### config.mk
export PLATFORM = ihp-sg13g2
export DESIGN_NAME = vram_arbiter_flat
export DESIGN_NICKNAME = d
export VERILOG_FILES = /design/src/rtl/vram_pkg.sv /design/src/rtl/vram_arbiter_if.sv /design/src/rtl/vram_cmd_fifo.sv /design/src/rtl/vram_arbiter.sv /design/src/flat_wrapper.sv
export SDC_FILE = /design/constraint.sdc
export NUM_CORES = 1
export LEC_CHECK = 0
export ABC_AREA = 0
export BUFFER_PORTS_ARGS = -buffer_cell sg13g2_buf_4
export CORE_AREA = 20 20 166 169
export CTS_BUF_LIST = sg13g2_buf_4 sg13g2_buf_8
export CTS_CLUSTER_SIZE = 8
export DETAILED_ROUTE_END_ITERATION = 12
export DIE_AREA = 0 0 186 189
export PLACE_DENSITY_LB_ADDON = 0.1
export SYNTH_ARGS = -nofsm -noshare
export SYNTH_HDL_FRONTEND = slang
export SYNTH_SLANG_ARGS = --single-unit
### constraint.sdc
create_clock -name pllclk -period 2.2 [get_ports pllclk]
set_input_delay 0.44 -clock pllclk [delete_from_list [all_inputs] [get_ports pllclk]]
set_output_delay 0.44 -clock pllclk [all_outputs]
set_load 0.005 [all_outputs]
### src/rtl/vram_pkg.sv
// Shared encodings for the VRAM arbiter: host command opcodes, read-return
// tags and the default bus widths.
package vram_pkg;

  localparam int VRAM_ADDR_W = 16;
  localparam int VRAM_DATA_W = 8;

  typedef enum logic {
    OP_RD = 1'b0,
    OP_WR = 1'b1
  } op_e;

  // Which requester a read issued to the VRAM belongs to.
  typedef enum logic [1:0] {
    TAG_NONE  = 2'd0,
    TAG_FETCH = 2'd1,
    TAG_HOST  = 2'd2
  } tag_e;

  typedef enum logic [1:0] {
    ISSUE_IDLE  = 2'd0,
    ISSUE_FETCH = 2'd1,
    ISSUE_HOST  = 2'd2
  } issue_e;

  function automatic tag_e issue_tag(input issue_e issue, input op_e op);
    tag_e tag;
    tag = TAG_NONE;
    if (issue == ISSUE_FETCH) begin
      tag = TAG_FETCH;
    end else if (issue == ISSUE_HOST && op == OP_RD) begin
      tag = TAG_HOST;
    end
    return tag;
  endfunction

endpackage

### src/rtl/vram_arbiter_if.sv
// Bundle of the display-fetch, host-command and VRAM-macro signals of the arbiter.
// master: display/host/memory side; slave: the arbiter itself.
interface vram_arbiter_if
  import vram_pkg::*;
#(
  parameter int ADDR_W = VRAM_ADDR_W,
  parameter int DATA_W = VRAM_DATA_W
);

  logic              pix_tick;
  logic              fetch_req;
  logic [ADDR_W-1:0] fetch_addr;
  logic [DATA_W-1:0] fetch_data;
  logic              fetch_valid;

  logic              host_wr;
  logic              host_rd;
  logic [ADDR_W-1:0] host_addr;
  logic [DATA_W-1:0] host_wdata;
  logic              host_full;
  logic [DATA_W-1:0] host_rdata;
  logic              host_rvalid;
  logic              host_ovf;

  logic [ADDR_W-1:0] mem_addr;
  logic [DATA_W-1:0] mem_wdata;
  logic              mem_we;
  logic              mem_re;
  logic [DATA_W-1:0] mem_rdata;

  modport master (
    output pix_tick, fetch_req, fetch_addr,
    input  fetch_data, fetch_valid,
    output host_wr, host_rd, host_addr, host_wdata,
    input  host_full, host_rdata, host_rvalid, host_ovf,
    input  mem_addr, mem_wdata, mem_we, mem_re,
    output mem_rdata
  );

  modport slave (
    input  pix_tick, fetch_req, fetch_addr,
    output fetch_data, fetch_valid,
    input  host_wr, host_rd, host_addr, host_wdata,
    output host_full, host_rdata, host_rvalid, host_ovf,
    output mem_addr, mem_wdata, mem_we, mem_re,
    input  mem_rdata
  );

endinterface

### src/rtl/vram_cmd_fifo.sv
// Host command FIFO for the VRAM arbiter; a push while full is only taken
// when a pop frees an entry in the same cycle.
module vram_cmd_fifo #(
  parameter int WIDTH = 25,
  parameter int DEPTH = 4
) (
  input  logic                   pllclk,
  input  logic                   rst_n,
  input  logic                   push,
  input  logic                   pop,
  input  logic [WIDTH-1:0]       din,
  output logic [WIDTH-1:0]       dout,
  output logic                   full,
  output logic                   empty,
  output logic [$clog2(DEPTH):0] count
);

  localparam int PTR_W = $clog2(DEPTH);
  localparam int CNT_W = PTR_W + 1;

  logic [WIDTH-1:0] store [DEPTH];
  logic [PTR_W-1:0] wr_ptr;
  logic [PTR_W-1:0] rd_ptr;
  logic             do_push;
  logic             do_pop;

  assign full    = (count == CNT_W'(DEPTH));
  assign empty   = (count == '0);
  assign do_pop  = pop && !empty;
  assign do_push = push && (!full || do_pop);
  assign dout    = store[rd_ptr];

  // Pointers wrap naturally because DEPTH is a power of two.
  always_ff @(posedge pllclk or negedge rst_n) begin
    if (!rst_n) begin
      wr_ptr <= '0;
      rd_ptr <= '0;
      count  <= '0;
    end else begin
      if (do_push) begin
        wr_ptr <= wr_ptr + 1'b1;
      end
      if (do_pop) begin
        rd_ptr <= rd_ptr + 1'b1;
      end
      case ({do_push, do_pop})
        2'b10:   count <= count + 1'b1;
        2'b01:   count <= count - 1'b1;
        default: count <= count;
      endcase
    end
  end

  always_ff @(posedge pllclk) begin
    if (do_push) begin
      store[wr_ptr] <= din;
    end
  end

endmodule

### src/rtl/vram_arbiter.sv
// Single-port VRAM arbiter: display fetch owns the cycle after each pix_tick,
// queued host commands fill the rest. Optional stall counter: VRAM_ARB_STATS_EN.
module vram_arbiter
  import vram_pkg::*;
#(
  parameter int ADDR_W     = VRAM_ADDR_W,
  parameter int DATA_W     = VRAM_DATA_W,
  parameter int FIFO_DEPTH = 4
) (
  input  logic        pllclk,
  input  logic        rst_n,
  vram_arbiter_if.slave bus
`ifdef VRAM_ARB_STATS_EN
  ,
  input  logic        stall_clr,
  output logic [15:0] stall_cnt
`endif
);

  localparam int CMD_W = 1 + ADDR_W + DATA_W;
  localparam int CNT_W = $clog2(FIFO_DEPTH) + 1;

  logic              fetch_slot;
  logic              push_req;
  issue_e            issue;
  logic              fifo_pop;
  logic              fifo_full;
  logic              fifo_empty;
  logic [CNT_W-1:0]  fifo_count;
  logic [CMD_W-1:0]  cmd_in;
  logic [CMD_W-1:0]  head;
  op_e               cmd_op;
  op_e               head_op;
  logic [ADDR_W-1:0] head_addr;
  logic [DATA_W-1:0] head_data;

  logic [ADDR_W-1:0] mem_addr_q;
  logic [DATA_W-1:0] mem_wdata_q;
  logic              mem_we_q;
  logic              mem_re_q;
  tag_e              tag_issue_q;
  tag_e              tag_data_q;

  logic [DATA_W-1:0] fetch_data_q;
  logic              fetch_valid_q;
  logic [DATA_W-1:0] host_rdata_q;
  logic              host_rvalid_q;
  logic              host_ovf_q;

  assign fetch_slot = bus.pix_tick && bus.fetch_req;
  assign push_req   = bus.host_wr || bus.host_rd;
  assign cmd_op     = bus.host_wr ? OP_WR : OP_RD;
  assign cmd_in     = {cmd_op, bus.host_addr, bus.host_wdata};
  assign head_op    = op_e'(head[CMD_W-1]);
  assign head_addr  = head[CMD_W-2 -: ADDR_W];
  assign head_data  = head[DATA_W-1:0];

  vram_cmd_fifo #(
    .WIDTH (CMD_W),
    .DEPTH (FIFO_DEPTH)
  ) u_cmd_fifo (
    .pllclk (pllclk),
    .rst_n  (rst_n),
    .push   (push_req),
    .pop    (fifo_pop),
    .din    (cmd_in),
    .dout   (head),
    .full   (fifo_full),
    .empty  (fifo_empty),
    .count  (fifo_count)
  );

  // The decision taken this cycle is what the registered memory port shows
  // next cycle, so a tick always claims the cycle right after it.
  always_comb begin
    issue = ISSUE_IDLE;
    if (fetch_slot) begin
      issue = ISSUE_FETCH;
    end else if (!fifo_empty) begin
      issue = ISSUE_HOST;
    end
  end

  assign fifo_pop = (issue == ISSUE_HOST);

  always_ff @(posedge pllclk or negedge rst_n) begin
    if (!rst_n) begin
      mem_addr_q  <= '0;
      mem_wdata_q <= '0;
      mem_we_q    <= 1'b0;
      mem_re_q    <= 1'b0;
      tag_issue_q <= TAG_NONE;
    end else begin
      tag_issue_q <= issue_tag(issue, head_op);
      case (issue)
        ISSUE_FETCH: begin
          mem_addr_q <= bus.fetch_addr;
          mem_we_q   <= 1'b0;
          mem_re_q   <= 1'b1;
        end
        ISSUE_HOST: begin
          mem_addr_q  <= head_addr;
          mem_wdata_q <= head_data;
          mem_we_q    <= (head_op == OP_WR);
          mem_re_q    <= (head_op == OP_RD);
        end
        default: begin
          mem_we_q <= 1'b0;
          mem_re_q <= 1'b0;
        end
      endcase
    end
  end

  // Tags ride alongside the VRAM read latency so each return goes to its owner.
  always_ff @(posedge pllclk or negedge rst_n) begin
    if (!rst_n) begin
      tag_data_q    <= TAG_NONE;
      fetch_data_q  <= '0;
      fetch_valid_q <= 1'b0;
      host_rdata_q  <= '0;
      host_rvalid_q <= 1'b0;
    end else begin
      tag_data_q    <= tag_issue_q;
      fetch_valid_q <= (tag_data_q == TAG_FETCH);
      host_rvalid_q <= (tag_data_q == TAG_HOST);
      if (tag_data_q == TAG_FETCH) begin
        fetch_data_q <= bus.mem_rdata;
      end
      if (tag_data_q == TAG_HOST) begin
        host_rdata_q <= bus.mem_rdata;
      end
    end
  end

  always_ff @(posedge pllclk or negedge rst_n) begin
    if (!rst_n) begin
      host_ovf_q <= 1'b0;
    end else if (push_req && fifo_full && !fifo_pop) begin
      host_ovf_q <= 1'b1;
    end
  end

`ifdef VRAM_ARB_STATS_EN
  always_ff @(posedge pllclk or negedge rst_n) begin
    if (!rst_n) begin
      stall_cnt <= '0;
    end else if (stall_clr) begin
      stall_cnt <= '0;
    end else if (fetch_slot && !fifo_empty && stall_cnt != 16'hFFFF) begin
      stall_cnt <= stall_cnt + 16'd1;
    end
  end
`endif

  assign bus.mem_addr    = mem_addr_q;
  assign bus.mem_wdata   = mem_wdata_q;
  assign bus.mem_we      = mem_we_q;
  assign bus.mem_re      = mem_re_q;
  assign bus.fetch_data  = fetch_data_q;
  assign bus.fetch_valid = fetch_valid_q;
  assign bus.host_rdata  = host_rdata_q;
  assign bus.host_rvalid = host_rvalid_q;
  assign bus.host_ovf    = host_ovf_q;
  assign bus.host_full   = (fifo_count == CNT_W'(FIFO_DEPTH));

endmodule

### src/flat_wrapper.sv
// flat-port wrapper written by rule: the top's interface ports become plain ports
module vram_arbiter_flat import vram_pkg::*;
#(
  parameter int ADDR_W     = VRAM_ADDR_W,
  parameter int DATA_W     = VRAM_DATA_W,
  parameter int FIFO_DEPTH = 4
)
  (pllclk, rst_n, bus_pix_tick, bus_fetch_req, bus_fetch_addr, bus_fetch_data, bus_fetch_valid, bus_host_wr, bus_host_rd, bus_host_addr, bus_host_wdata, bus_host_full, bus_host_rdata, bus_host_rvalid, bus_host_ovf, bus_mem_addr, bus_mem_wdata, bus_mem_we, bus_mem_re, bus_mem_rdata);
  vram_arbiter_if #(.ADDR_W(ADDR_W), .DATA_W(DATA_W)) bus_i ();
  input  logic pllclk;
  input  logic rst_n;
  input wire logic [$bits(bus_i.pix_tick)-1:0] bus_pix_tick;
  input wire logic [$bits(bus_i.fetch_req)-1:0] bus_fetch_req;
  input wire logic [$bits(bus_i.fetch_addr)-1:0] bus_fetch_addr;
  output wire logic [$bits(bus_i.fetch_data)-1:0] bus_fetch_data;
  output wire logic [$bits(bus_i.fetch_valid)-1:0] bus_fetch_valid;
  input wire logic [$bits(bus_i.host_wr)-1:0] bus_host_wr;
  input wire logic [$bits(bus_i.host_rd)-1:0] bus_host_rd;
  input wire logic [$bits(bus_i.host_addr)-1:0] bus_host_addr;
  input wire logic [$bits(bus_i.host_wdata)-1:0] bus_host_wdata;
  output wire logic [$bits(bus_i.host_full)-1:0] bus_host_full;
  output wire logic [$bits(bus_i.host_rdata)-1:0] bus_host_rdata;
  output wire logic [$bits(bus_i.host_rvalid)-1:0] bus_host_rvalid;
  output wire logic [$bits(bus_i.host_ovf)-1:0] bus_host_ovf;
  output wire logic [$bits(bus_i.mem_addr)-1:0] bus_mem_addr;
  output wire logic [$bits(bus_i.mem_wdata)-1:0] bus_mem_wdata;
  output wire logic [$bits(bus_i.mem_we)-1:0] bus_mem_we;
  output wire logic [$bits(bus_i.mem_re)-1:0] bus_mem_re;
  input wire logic [$bits(bus_i.mem_rdata)-1:0] bus_mem_rdata;
  assign bus_i.pix_tick = bus_pix_tick;
  assign bus_i.fetch_req = bus_fetch_req;
  assign bus_i.fetch_addr = bus_fetch_addr;
  assign bus_fetch_data = bus_i.fetch_data;
  assign bus_fetch_valid = bus_i.fetch_valid;
  assign bus_i.host_wr = bus_host_wr;
  assign bus_i.host_rd = bus_host_rd;
  assign bus_i.host_addr = bus_host_addr;
  assign bus_i.host_wdata = bus_host_wdata;
  assign bus_host_full = bus_i.host_full;
  assign bus_host_rdata = bus_i.host_rdata;
  assign bus_host_rvalid = bus_i.host_rvalid;
  assign bus_host_ovf = bus_i.host_ovf;
  assign bus_mem_addr = bus_i.mem_addr;
  assign bus_mem_wdata = bus_i.mem_wdata;
  assign bus_mem_we = bus_i.mem_we;
  assign bus_mem_re = bus_i.mem_re;
  assign bus_i.mem_rdata = bus_mem_rdata;
  vram_arbiter #(.ADDR_W(ADDR_W), .DATA_W(DATA_W), .FIFO_DEPTH(FIFO_DEPTH)) u_core (.pllclk(pllclk), .rst_n(rst_n), .bus(bus_i));
endmodule
==> run metrics, run 1 <==
status finished, violations left; violated checks max-fanout violations; worst vdd ir approximately 6.1 mV; XOR/XNOR Fraction of Synth Area 0.007021; Max-cap violations 0; synthesized flop and latch total between 150 and 200; via/cell ratio 5.732; share of cells above drive strength 1 0.2581; WL Metal2 between 10 and 15 mm; ANT nets after route 0; vias in the first global route approximately 4600; P per Cell Area between 700 and 800 mW/mm2; Crit Path Max Fanout 8; Detail Route Metal3 WL roughly 8.7 mm; Worst-Margin Slew ~0.42 ns; post_cts resized 0; Worst-Skew Late Latency around 0.30 ns; initial drt markers around 140; routability cong. approximately 0.50; Num CTS Buffers between 40 and 50; CTS HTree Levels 5; die height 189 um; first-pass GRT wire length between 30 and 40 mm; CP Launch Type flop; CP startpoint u_core.u_cmd_fifo.count[1]; max-fanout violation count 1; Metal4 WL 95 um; Final Core Density 0.7437; min-delay src u_core.tag_issue_q[1]; Layout area overhead 25.24%; area fraction in compound gates after synthesis 0.02218; # nets final 765; routed via count 4087; skew final 0.005240 ns; crit path time final 1.531 ns; fmax approximately 650 MHz; CP arrival roughly 1.7 ns; drt wl/cell slightly below 30 um; Final HPWL DP approximately 16 mm; Critical Path End Type flop; crit path kind reg2reg; Worst-path clk slew 0.03 ns; CTS Buffer Depth 3; antenna violations before repair 0; Synth Flop Type dfrbpq_1; DRC Markers 0; worst hold path type reg2reg; Yosys warnings 1; DRT Pass-1 Iters 4; CP required roughly 2.4 ns; largest family of logic cells by synthesized area multiplexers; Core ar. 0.02089 mm2; IO Count 100; r2r worst-path depth 6; Die Span X 186 um; final setup TNS 0 ns; post-synthesis cell count about 450; Mapped Avg Cell Area about 27 um2; Final Hold Vio Count 0; final wirelength about 21 mm; Starting Density 0.5938; hold path cells 0; Seq/Total Area, Yosys 0.6161; post-synthesis cell type count 28; die area about 0.035 mm2; period utilisation layout 0.6961; gr ovfl total 0; CTS tree done; R2R Path Start u_core.u_cmd_fifo.count[1]; Slew headroom 0.8319; Slew Viols, Final 0; row cnt 38; Buffers on Ports between 90 and 100; Taps Inserted 0; overall power 11.95 mW; RSZ-0062 raised after global routing false; share of the synthesized area in the top cell type 0.6161; Finish-stage setup viols 0; Root Buffer buf_8; Simple-Gate Fraction of Synth Area 0.05339; Leak approximately 470 nW; Yosys top cell by area dfrbpq_1; Area contributors post-synth dfrbpq_1 62%, mux2_1 14%, mux4_1 7.7%; largest net degree at the start of global routing 17; n_diodes 0; clock tree sinks between 150 and 200; Post-Syn Area 0.01241 mm2; Hold-fix buffers, CTS 0; Post-CTS Repair Setup Buffers 0; GR Util All Layers 0.08241; mux contribution to synthesized area 0.2558
[layout make-up]
| cell class | count | area [um2] |
|---|---|---|
| clock buffers | 49 | 1156 |
| clock inverters | 4 | 21.77 |
| fillers | 804 | 5354 |
| inverters | 5 | 30.84 |
| multi-input cells | 257 | 4199 |
| flip-flops and latches | 156 | 7642 |
| tie cells | 100 | 725.8 |
| repair buffers | 142 | 1762 |
[metal layers]
metal   global-route usage  vias to the layer above  share of wire
Metal3              0.1234                       32           0.41
Metal2              0.2154                     1844           0.58
Metal5                   0                        -        0.00076
Metal4                   0                        2         0.0045
Metal1                   -                     2209              -
[through the flow]
stage,std cells,cell area [um2],worst slack (ns),hold slack [ns]
finish,713,15540,0.6686,0.1931
global placement,660,14360,0.4245,0.1849
detailed placement,660,14360,0.3624,0.1848
floorplan,552,13120,0.9103,0.1836
global route,713,15540,0.5303,0.1990
CTS,713,15540,0.6598,0.1893
[worst paths after layout]
path                                             endpoint  slack [ns]
setup reg to reg           u_core.u_cmd_fifo.store[2][19]        0.67
max in group asynchronous          u_core.bus.mem_addr[1]        1.28
min in group asynchronous         u_core.bus.mem_addr[15]        0.35
hold reg to reg                      u_core.tag_data_q[1]        0.19
hold / removal                       u_core.tag_data_q[1]        0.19
setup / recovery           u_core.u_cmd_fifo.store[2][19]        0.67
[cell usage in the layout, fill, tap and decap left out, types with 4 or more instances in the layout]
cell type	synthesis	routed
dfrbpq_1	156	156
tiehi	1	100
buf_4	8	99
mux2_1	96	96
buf_8	8	49
nand2_1	42	42
buf_1	8	36
mux4_1	25	25
mux2_2	24	24
a22oi_1	17	17
nand3_1	13	13
o21ai_1	9	9
inv_1	3	7
buf_2	8	7
xnor2_1	5	5
nor2_1	4	4
and2_1	4	4
nor2b_1	4	4
nor3_1	4	4
[state kept, by name, summed over array words and instances (netlist names)]
signal / count
u_core.u_cmd_fifo.store: 100
u_core.bus.mem_addr: 16
u_core.bus.fetch_data: 8
u_core.bus.host_rdata: 8
u_core.bus.mem_wdata: 8
u_core.u_cmd_fifo.count: 3
u_core.tag_data_q: 2
u_core.tag_issue_q: 2
u_core.u_cmd_fifo.rd_ptr: 2
u_core.u_cmd_fifo.wr_ptr: 2
u_core.bus.fetch_valid: 1
u_core.bus.host_ovf: 1
u_core.bus.host_rvalid: 1
u_core.bus.mem_re: 1
u_core.bus.mem_we: 1
[where the power goes]
| group | internal [mW] | switching (mW) | total [mW] |
|---|---|---|---|
| logic | 2.05 | 1.10 | 3.15 |
| registers | 5.79 | 0.535 | 6.33 |
| clock network | 1.63 | 0.839 | 2.47 |
[cell usage after synthesis, types with 2 or more instances]
cell	instances
a22oi_1	17
and2_1	4
buf_1	8
buf_16	2
buf_2	8
buf_4	8
buf_8	8
dfrbpq_1	156
inv_1	3
inv_2	2
mux2_1	96
mux2_2	24
mux4_1	25
nand2_1	42
nand2b_1	2
nand3_1	13
nor2_1	4
nor2b_1	4
nor3_1	4
nor4_2	2
o21ai_1	9
or2_1	2
xnor2_1	5
[cells by family after synthesis]
| family | after synthesis |
|---|---|
| other | 1 |
| multiplexers | 145 |
| AO/OA/AOI/OAI | 27 |
| XOR/XNOR | 6 |
| flip-flops | 156 |
| buffers and inverters | 39 |
| AND/OR/NAND/NOR | 79 |
[worst max-delay path: stages, from the launching register on]
cell	delay [ns]
dfrbpq_1	0.19
buf_1	0.14
nor2_1	0.10
nand3_1	0.28
nand3_1	0.28
buf_2	0.23
mux2_1	0.19
No activity file was read; power rests on OpenSTA's default activity.
==> run 2: changes to the inputs <==
--- a/config.mk
+++ b/config.mk
@@ -5,13 +5,13 @@
 export SDC_FILE = /design/constraint.sdc
 export NUM_CORES = 1
 export LEC_CHECK = 0
-export ABC_AREA = 0
+export ABC_AREA = 1
 export BUFFER_PORTS_ARGS = -buffer_cell sg13g2_buf_4
-export CORE_AREA = 20 20 166 169
+export CORE_AREA = 20 20 176 179
 export CTS_BUF_LIST = sg13g2_buf_4 sg13g2_buf_8
 export CTS_CLUSTER_SIZE = 8
 export DETAILED_ROUTE_END_ITERATION = 12
-export DIE_AREA = 0 0 186 189
+export DIE_AREA = 0 0 196 199
 export PLACE_DENSITY_LB_ADDON = 0.1
 export SYNTH_ARGS = -nofsm -noshare
 export SYNTH_HDL_FRONTEND = slang
==> constraint.sdc (replaced) <==
create_clock -name pllclk -period 1.4 [get_ports pllclk]
set_input_delay 0.28 -clock pllclk [delete_from_list [all_inputs] [get_ports pllclk]]
set_output_delay 0.28 -clock pllclk [all_outputs]
set_load 0.005 [all_outputs]
==> run metrics, run 2 <==
Post-Syn Area 0.01273 mm2 (+2.6%); Placement Cell Area 0.01485 mm2 (+3.4%); share of cells above drive strength 1 0.1884 (-0.06969); Simple-Gate Fraction of Synth Area 0.1087 (+0.05534); XOR/XNOR Fraction of Synth Area 0.005700 (-0.001321); initial drt markers 253 (+82%); Commonest cells post-synth 183 x o21ai_1, 156 x dfrbpq_1, 118 x nand2_1; Layout area overhead 25.89%; commonest non-fill, non-tap cell in the layout o21ai_1; Critical Path End Type flop; Post-CTS Repair Setup Buffers 0 (unchanged); first-pass GRT wire length 38.06 mm (+16%); Worst-Skew Late Latency 0.31 ns (about the same); vias in the first global route 5760 (+25%); Synth Flop Type dfrbpq_1; Leak 614.7 nW (+30%); die area 0.03900 mm2 (+11%); # nets final 1050 (+37%); skew final 0.01055 ns (+0.005310 ns); Worst-path clk slew 0.03 ns (about the same); Detail Route Metal3 WL 10.38 mm (+19%); Area contributors post-synth dfrbpq_1 60%, o21ai_1 13%, nand2_1 6.7%; Worst-Margin Slew 0.2796 ns (-0.1419 ns); CP peak stage delay 0.21 ns (-0.07 ns); Die Span X 196 um (+5.4%); PnR worst setup slack 0.1356 ns (-0.5329 ns); synthesized flop and latch total 156 (unchanged); crit path kind reg2reg; Final Core Density 0.6651 (-0.07862); slowest CP cell dfrbpq_1; post_cts resized 0 (unchanged); Final Hold Vio Count 0 (unchanged); Seq/Total Area, Yosys 0.6002 (-0.01589); max-fanout violation count 1 (unchanged); Core ar. 0.02410 mm2 (+15%); CTS Buffer Depth 3 (unchanged); Max-cap violations 0 (unchanged); antenna violations before repair 0 (unchanged); post-synthesis cell count 712 (+57%); Finish-stage setup viols 0 (unchanged); CP arrival 1.44 ns (-0.27 ns); routed via count 5547 (+36%); WL Metal2 13.24 mm (+8.2%); gr ovfl total 0 (unchanged); Slew Viols, Final 0 (unchanged); drt wl/cell 24.03 um (-19%); area fraction in compound gates after synthesis 0.1849 (+0.1627); mux contribution to synthesized area 0.01140 (-0.2444); Starting Density 0.5283 (-0.06549); most frequent cells in the layout 183 x o21ai_1, 156 x dfrbpq_1, 118 x nand2_1; Yosys top cell by area dfrbpq_1; CP required 1.57 ns (-0.81 ns); Reg with most FFs u_core.u_cmd_fifo.store; CTS HTree Levels 5 (unchanged); via/cell ratio 5.558 (-3.0%); share of the synthesized area in the top cell type 0.6002 (-0.01589); ANT nets after route 0 (unchanged); fmax 790.9 MHz (+21%); DRC Markers 0 (unchanged); post-synthesis cell type count 28 (unchanged); Crit Path Max Fanout 8 (unchanged); worst hold path type in2reg; CTS tree done; Yosys warnings 1 (unchanged); Buffers on Ports 99 (unchanged); Placement Setup Slack 0.01633 ns (-0.3460 ns); DRT Pass-1 Iters 4 (unchanged); P per Cell Area 1138 mW/mm2 (+48%); final wirelength 23.98 mm (+14%); violated checks max-fanout violations; largest family of logic cells by synthesized area compound AO/OA/AOI/OAI gates; Mapped Avg Cell Area 17.88 um2 (-35%); IO Count 100 (unchanged); n_diodes 0 (unchanged); row cnt 41 (+7.9%); clock tree sinks 156 (unchanged); Slew headroom 0.8885 (+0.05660); Taps Inserted 0 (unchanged); status finished, violations left; Final Cell Area 0.01603 mm2 (+3.2%); CP Launch Type flop; Final HPWL DP 18.44 mm (+14%); max reg flops 100 (unchanged); overall power 18.24 mW (+53%); Root Buffer buf_8; final setup TNS 0 ns (unchanged); GR Util All Layers 0.08461 (+0.002200); most numerous cell in the Yosys netlist o21ai_1; crit path cell chain inv_2 -> nor3_2 -> nand2_2 -> nand2_2 -> nor2_2 -> nand2_1 -> buf_2 -> buf_1 -> nand2_1 -> o21ai_1; die height 199 um (+5.3%); Hold-fix buffers, CTS 0 (unchanged); largest net degree at the start of global routing 17 (unchanged); period utilisation layout 0.9031 (+0.2070); RSZ-0062 raised after global routing false; crit path time final 1.264 ns (-0.2671 ns); Metal4 WL 342 um (+260%); Num CTS Buffers 49 (unchanged); routability cong. 0.5423 (+8.0%); worst vdd ir 16.55 mV (+170%)
run 2: cell types whose count changed after synthesis, sizes merged, moves of 25 or more:
| cell | before | now |
|---|---|---|
| inv | 5 | 70 |
| nand2 | 43 | 125 |
| a21oi | 1 | 35 |
| mux4 | 25 | 0 |
| o21ai | 9 | 183 |
| mux2 | 120 | 8 |
run 2: power breakdown:
group | internal, mW | switching (mW)
clock network | 2.57 | 1.35
registers | 8.93 | 0.709
logic | 2.14 | 2.55
total | 13.6 | 4.61
run 2: final cells by class:
| type | instances | area (um2) |
|---|---|---|
| clock buffer | 49 | 1156 |
| multi-input combinational | 439 | 3957 |
| fill | 1195 | 8072 |
| sequential | 156 | 7642 |
| inverter | 70 | 397.4 |
| clock inverter | 4 | 21.77 |
| tie | 100 | 725.8 |
| timing repair buffer | 180 | 2130 |
run 2: critical path, delay by kind of cell (launching register included):
family	cells	cell delay (ns)
simple gates	6	0.51
flops	1	0.21
buf+inv	3	0.36
compound gates	1	0.05
run 2: stage by stage:
stage | instances | hold WS [ns]
final | 998 | 0.1708
after global routing | 998 | 0.1538
after CTS | 998 | 0.1597
after detailed placement | 945 | 0.1842
after global placement | 945 | 0.1844
after floorplan | 811 | 0.1836
run 2: worst paths after layout:
| path | from | end | slack [ns] | depth (start not counted) |
|---|---|---|---|---|
| worst max-delay path | u_core.u_cmd_fifo.count[2] | u_core.u_cmd_fifo.store[0][12] | 0.14 | 10 |
| worst min-delay path | bus_mem_rdata[5] | u_core.bus.fetch_data[5] | 0.17 | 3 |
| worst max register to register | u_core.u_cmd_fifo.count[2] | u_core.u_cmd_fifo.store[0][12] | 0.14 | 10 |
| worst min register to register | u_core.tag_issue_q[0] | u_core.tag_data_q[0] | 0.19 | 0 |
| max in group asynchronous | rst_n | u_core.bus.mem_addr[11] | 0.76 | 3 |
| min in group asynchronous | rst_n | u_core.bus.mem_wdata[2] | 0.20 | 1 |
run 2: routing by layer:
| metal | global-route usage | part of all wire |
|---|---|---|
| Metal2 | 0.2202 | 0.55 |
| Metal3 | 0.1293 | 0.43 |
| Metal4 | 0 | 0.014 |
| Metal5 | 0 | 0.0010 |
run 2: logic make-up after synthesis:
| family | after synthesis |
|---|---|
| AO/OA/AOI/OAI | 250 |
| other | 1 |
| AND/OR/NAND/NOR | 176 |
| multiplexers | 8 |
| XOR/XNOR | 5 |
| buffers and inverters | 116 |
| flip-flops | 156 |
==> run 3: changes to the inputs <==
--- a/config.mk
+++ b/config.mk
@@ -12,7 +12,8 @@
 export CTS_CLUSTER_SIZE = 8
 export DETAILED_ROUTE_END_ITERATION = 12
 export DIE_AREA = 0 0 196 199
-export PLACE_DENSITY_LB_ADDON = 0.1
+export MAX_ROUTING_LAYER = Metal4
+export PLACE_DENSITY = 0.89
 export SYNTH_ARGS = -nofsm -noshare
 export SYNTH_HDL_FRONTEND = slang
 export SYNTH_SLANG_ARGS = --single-unit
==> run metrics, run 3 (same netlist as run 2, synthesis figures left out) <==
status finished, violations left; violated checks max-fanout violations; largest net degree at the start of global routing 17 (unchanged); CP startpoint u_core.u_cmd_fifo.count[2]; fillers 1128 (-5.6%); Buf/Inv on CP 5 (+2); Num CTS Buffers 49 (unchanged); Final HPWL DP 18.57 mm (+0.68%); Max-cap violations 0 (unchanged); crit path cell chain inv_2 -> nor3_2 -> nand2_2 -> nand2_2 -> nor2_2 -> nand2_1 -> buf_8 -> buf_8 -> buf_1 -> buf_1 -> o21ai_1; CP arrival 1.50 ns (+0.06 ns); GR Util All Layers 0.1160 (+0.03142); n_diodes 0 (unchanged); Leak 623.7 nW (+1.5%); CP peak stage delay 0.21 ns (about the same); Final Hold Vio Count 0 (unchanged); Final Cell Area 0.01611 mm2 (+0.49%); Buffers on Ports 99 (unchanged); Clk pwr share 0.212 (-0.003); Critical Path End Type flop; # nets final 1059 (+0.86%); Reg with most FFs u_core.u_cmd_fifo.store; sw power 4.664 mW (+1.3%); max reg flops 100 (unchanged); power share of the combinational group 0.260 (+0.003); crit path kind reg2reg; die height 199 um (unchanged); Taps Inserted 0 (unchanged); gr ovfl total 0 (unchanged); worst hold path type in2reg; vias in the first global route 5851 (+1.6%); ANT nets after route 0 (unchanged); Worst-Skew Late Latency 0.30 ns (about the same); period utilisation layout 0.9473 (+0.04416); P per Cell Area 1139 mW/mm2 (+0.12%); CTS HTree Levels 5 (unchanged); commonest non-fill, non-tap cell in the layout o21ai_1; Slew headroom 0.9103 (+0.02185); post_cts resized 0 (unchanged); DRC Markers 0 (unchanged); routability cong. 0.6735 (+24%); die area 0.03900 mm2 (unchanged); RSZ-0062 raised after global routing false; IO Count 100 (unchanged); CP required 1.57 ns (about the same); CP delay by family, top buffers and inverters; Crit Path Max Fanout 8 (unchanged); antenna violations before repair 0 (unchanged); crit path time final 1.326 ns (+0.06182 ns); CP Launch Type flop; Placement Cell Area 0.01493 mm2 (+0.53%); Post-CTS Repair Setup Buffers 0 (unchanged); final setup TNS 0 ns (unchanged); skew final 0.007599 ns (-0.002950 ns); min-delay src bus_mem_rdata[7]; slowest CP cell dfrbpq_1; Seq pwr share 0.527 (about the same); Core ar. 0.02410 mm2 (unchanged); R2R Path Start u_core.u_cmd_fifo.count[2]; worst vdd ir 21.80 mV (+32%); initial drt markers 265 (+4.7%); Finish-stage setup viols 0 (unchanged); first-pass GRT wire length 38.00 mm (-0.15%); routed via count 5643 (+1.7%); Die Span X 196 um (unchanged); row cnt 41 (unchanged); Layout area overhead 26.50%; Sw Ratio 0.2541 (+0.001636); Worst-Margin Slew 0.2248 ns (-0.05478 ns); Pint 13.69 mW (+0.38%); Root Buffer buf_8; via/cell ratio 5.604 (+0.82%); Slew Viols, Final 0 (unchanged); clock tree sinks 156 (unchanged); Starting Density 0.5283 (unchanged); most frequent cells in the layout 183 x o21ai_1, 156 x dfrbpq_1, 118 x nand2_1; CTS tree done; drt wl/cell 24.03 um (about the same); max-fanout violation count 1 (unchanged); Hold-fix buffers, CTS 0 (unchanged); final wirelength 24.20 mm (+0.93%); Worst-path clk slew 0.03 ns (about the same); CTS Buffer Depth 3 (unchanged); DRT Pass-1 Iters 4 (unchanged); share of cells above drive strength 1 0.1877 (-0.0006906); fmax 754.0 MHz (-4.7%)
-- run 3: changes by cell type in the layout (fill, tap and decap cells not counted), sizes merged --
cell / previous run / this run
buf: 229 / 238
-- run 3: final timing paths --
check                           slack [ns]                       endpoint  cells past startpoint
worst min-delay path                  0.16       u_core.bus.fetch_data[7]                      3
min in group asynchronous             0.30        u_core.bus.mem_wdata[1]                      2
worst max-delay path                  0.07  u_core.u_cmd_fifo.store[0][6]                     11
worst min register to register        0.19           u_core.tag_data_q[1]                      0
max in group asynchronous             0.84         u_core.bus.mem_addr[3]                      3
worst max register to register        0.07  u_core.u_cmd_fifo.store[0][6]                     11
-- run 3: tightest hold or removal path, delay by kind of cell --
| family | cells | cell delay (ns) |
|---|---|---|
| buffers and inverters | 2 | 0.10 |
| AOI/OAI and AO/OA | 1 | 0.05 |
-- run 3: final cells by class --
cell class / count / area [um2] / share of cell area
repair buffers: 189 / 2208 / 0.1371
inverters: 70 / 397.4 / 0.02467
multi-input cells: 439 / 3957 / 0.2457
flip-flops and latches: 156 / 7642 / 0.4744
clock buffers: 49 / 1156 / 0.07175
clock inverters: 4 / 21.77 / 0.001352
tie cells: 100 / 725.8 / 0.04506
-- run 3: per-layer routing --
| metal | track usage | up-vias | wire length, um |
|---|---|---|---|
| Metal1 | - | 2972 | - |
| Metal2 | 0.2116 | 2536 | 13060 |
| Metal3 | 0.1300 | 135 | 10450 |
| Metal4 | 0.002187 | 0 | 701 |
| Metal5 | - | - | 0 |
-- run 3: power groups by stage --
stage / Clock [mW] / Sequential, mW / Combinational [mW]
after CTS: 3.92 / 9.69 / 4.77
final: 3.90 / 9.68 / 4.78
after global routing: 4.12 / 9.83 / 5.32
after floorplan: 0 / 9.47 / 3.28
after global placement: 0 / 9.65 / 4.49
after detailed placement: 0 / 9.71 / 4.72
-- run 3: stage by stage --
stage	hold WS, ns	total power, mW	setup WS [ns]	utilization	cells
final	0.1595	18.35	0.07380	0.6683	1007
after global routing	0.1242	19.27	0.02392	0.6683	1007
after CTS	0.1463	18.38	0.08978	0.6683	1007
after detailed placement	0.1856	14.43	-0.07483	0.6195	954
after global placement	0.1841	14.14	0.1114	0.6186	951
after floorplan	0.1836	12.75	0.3642	-	811
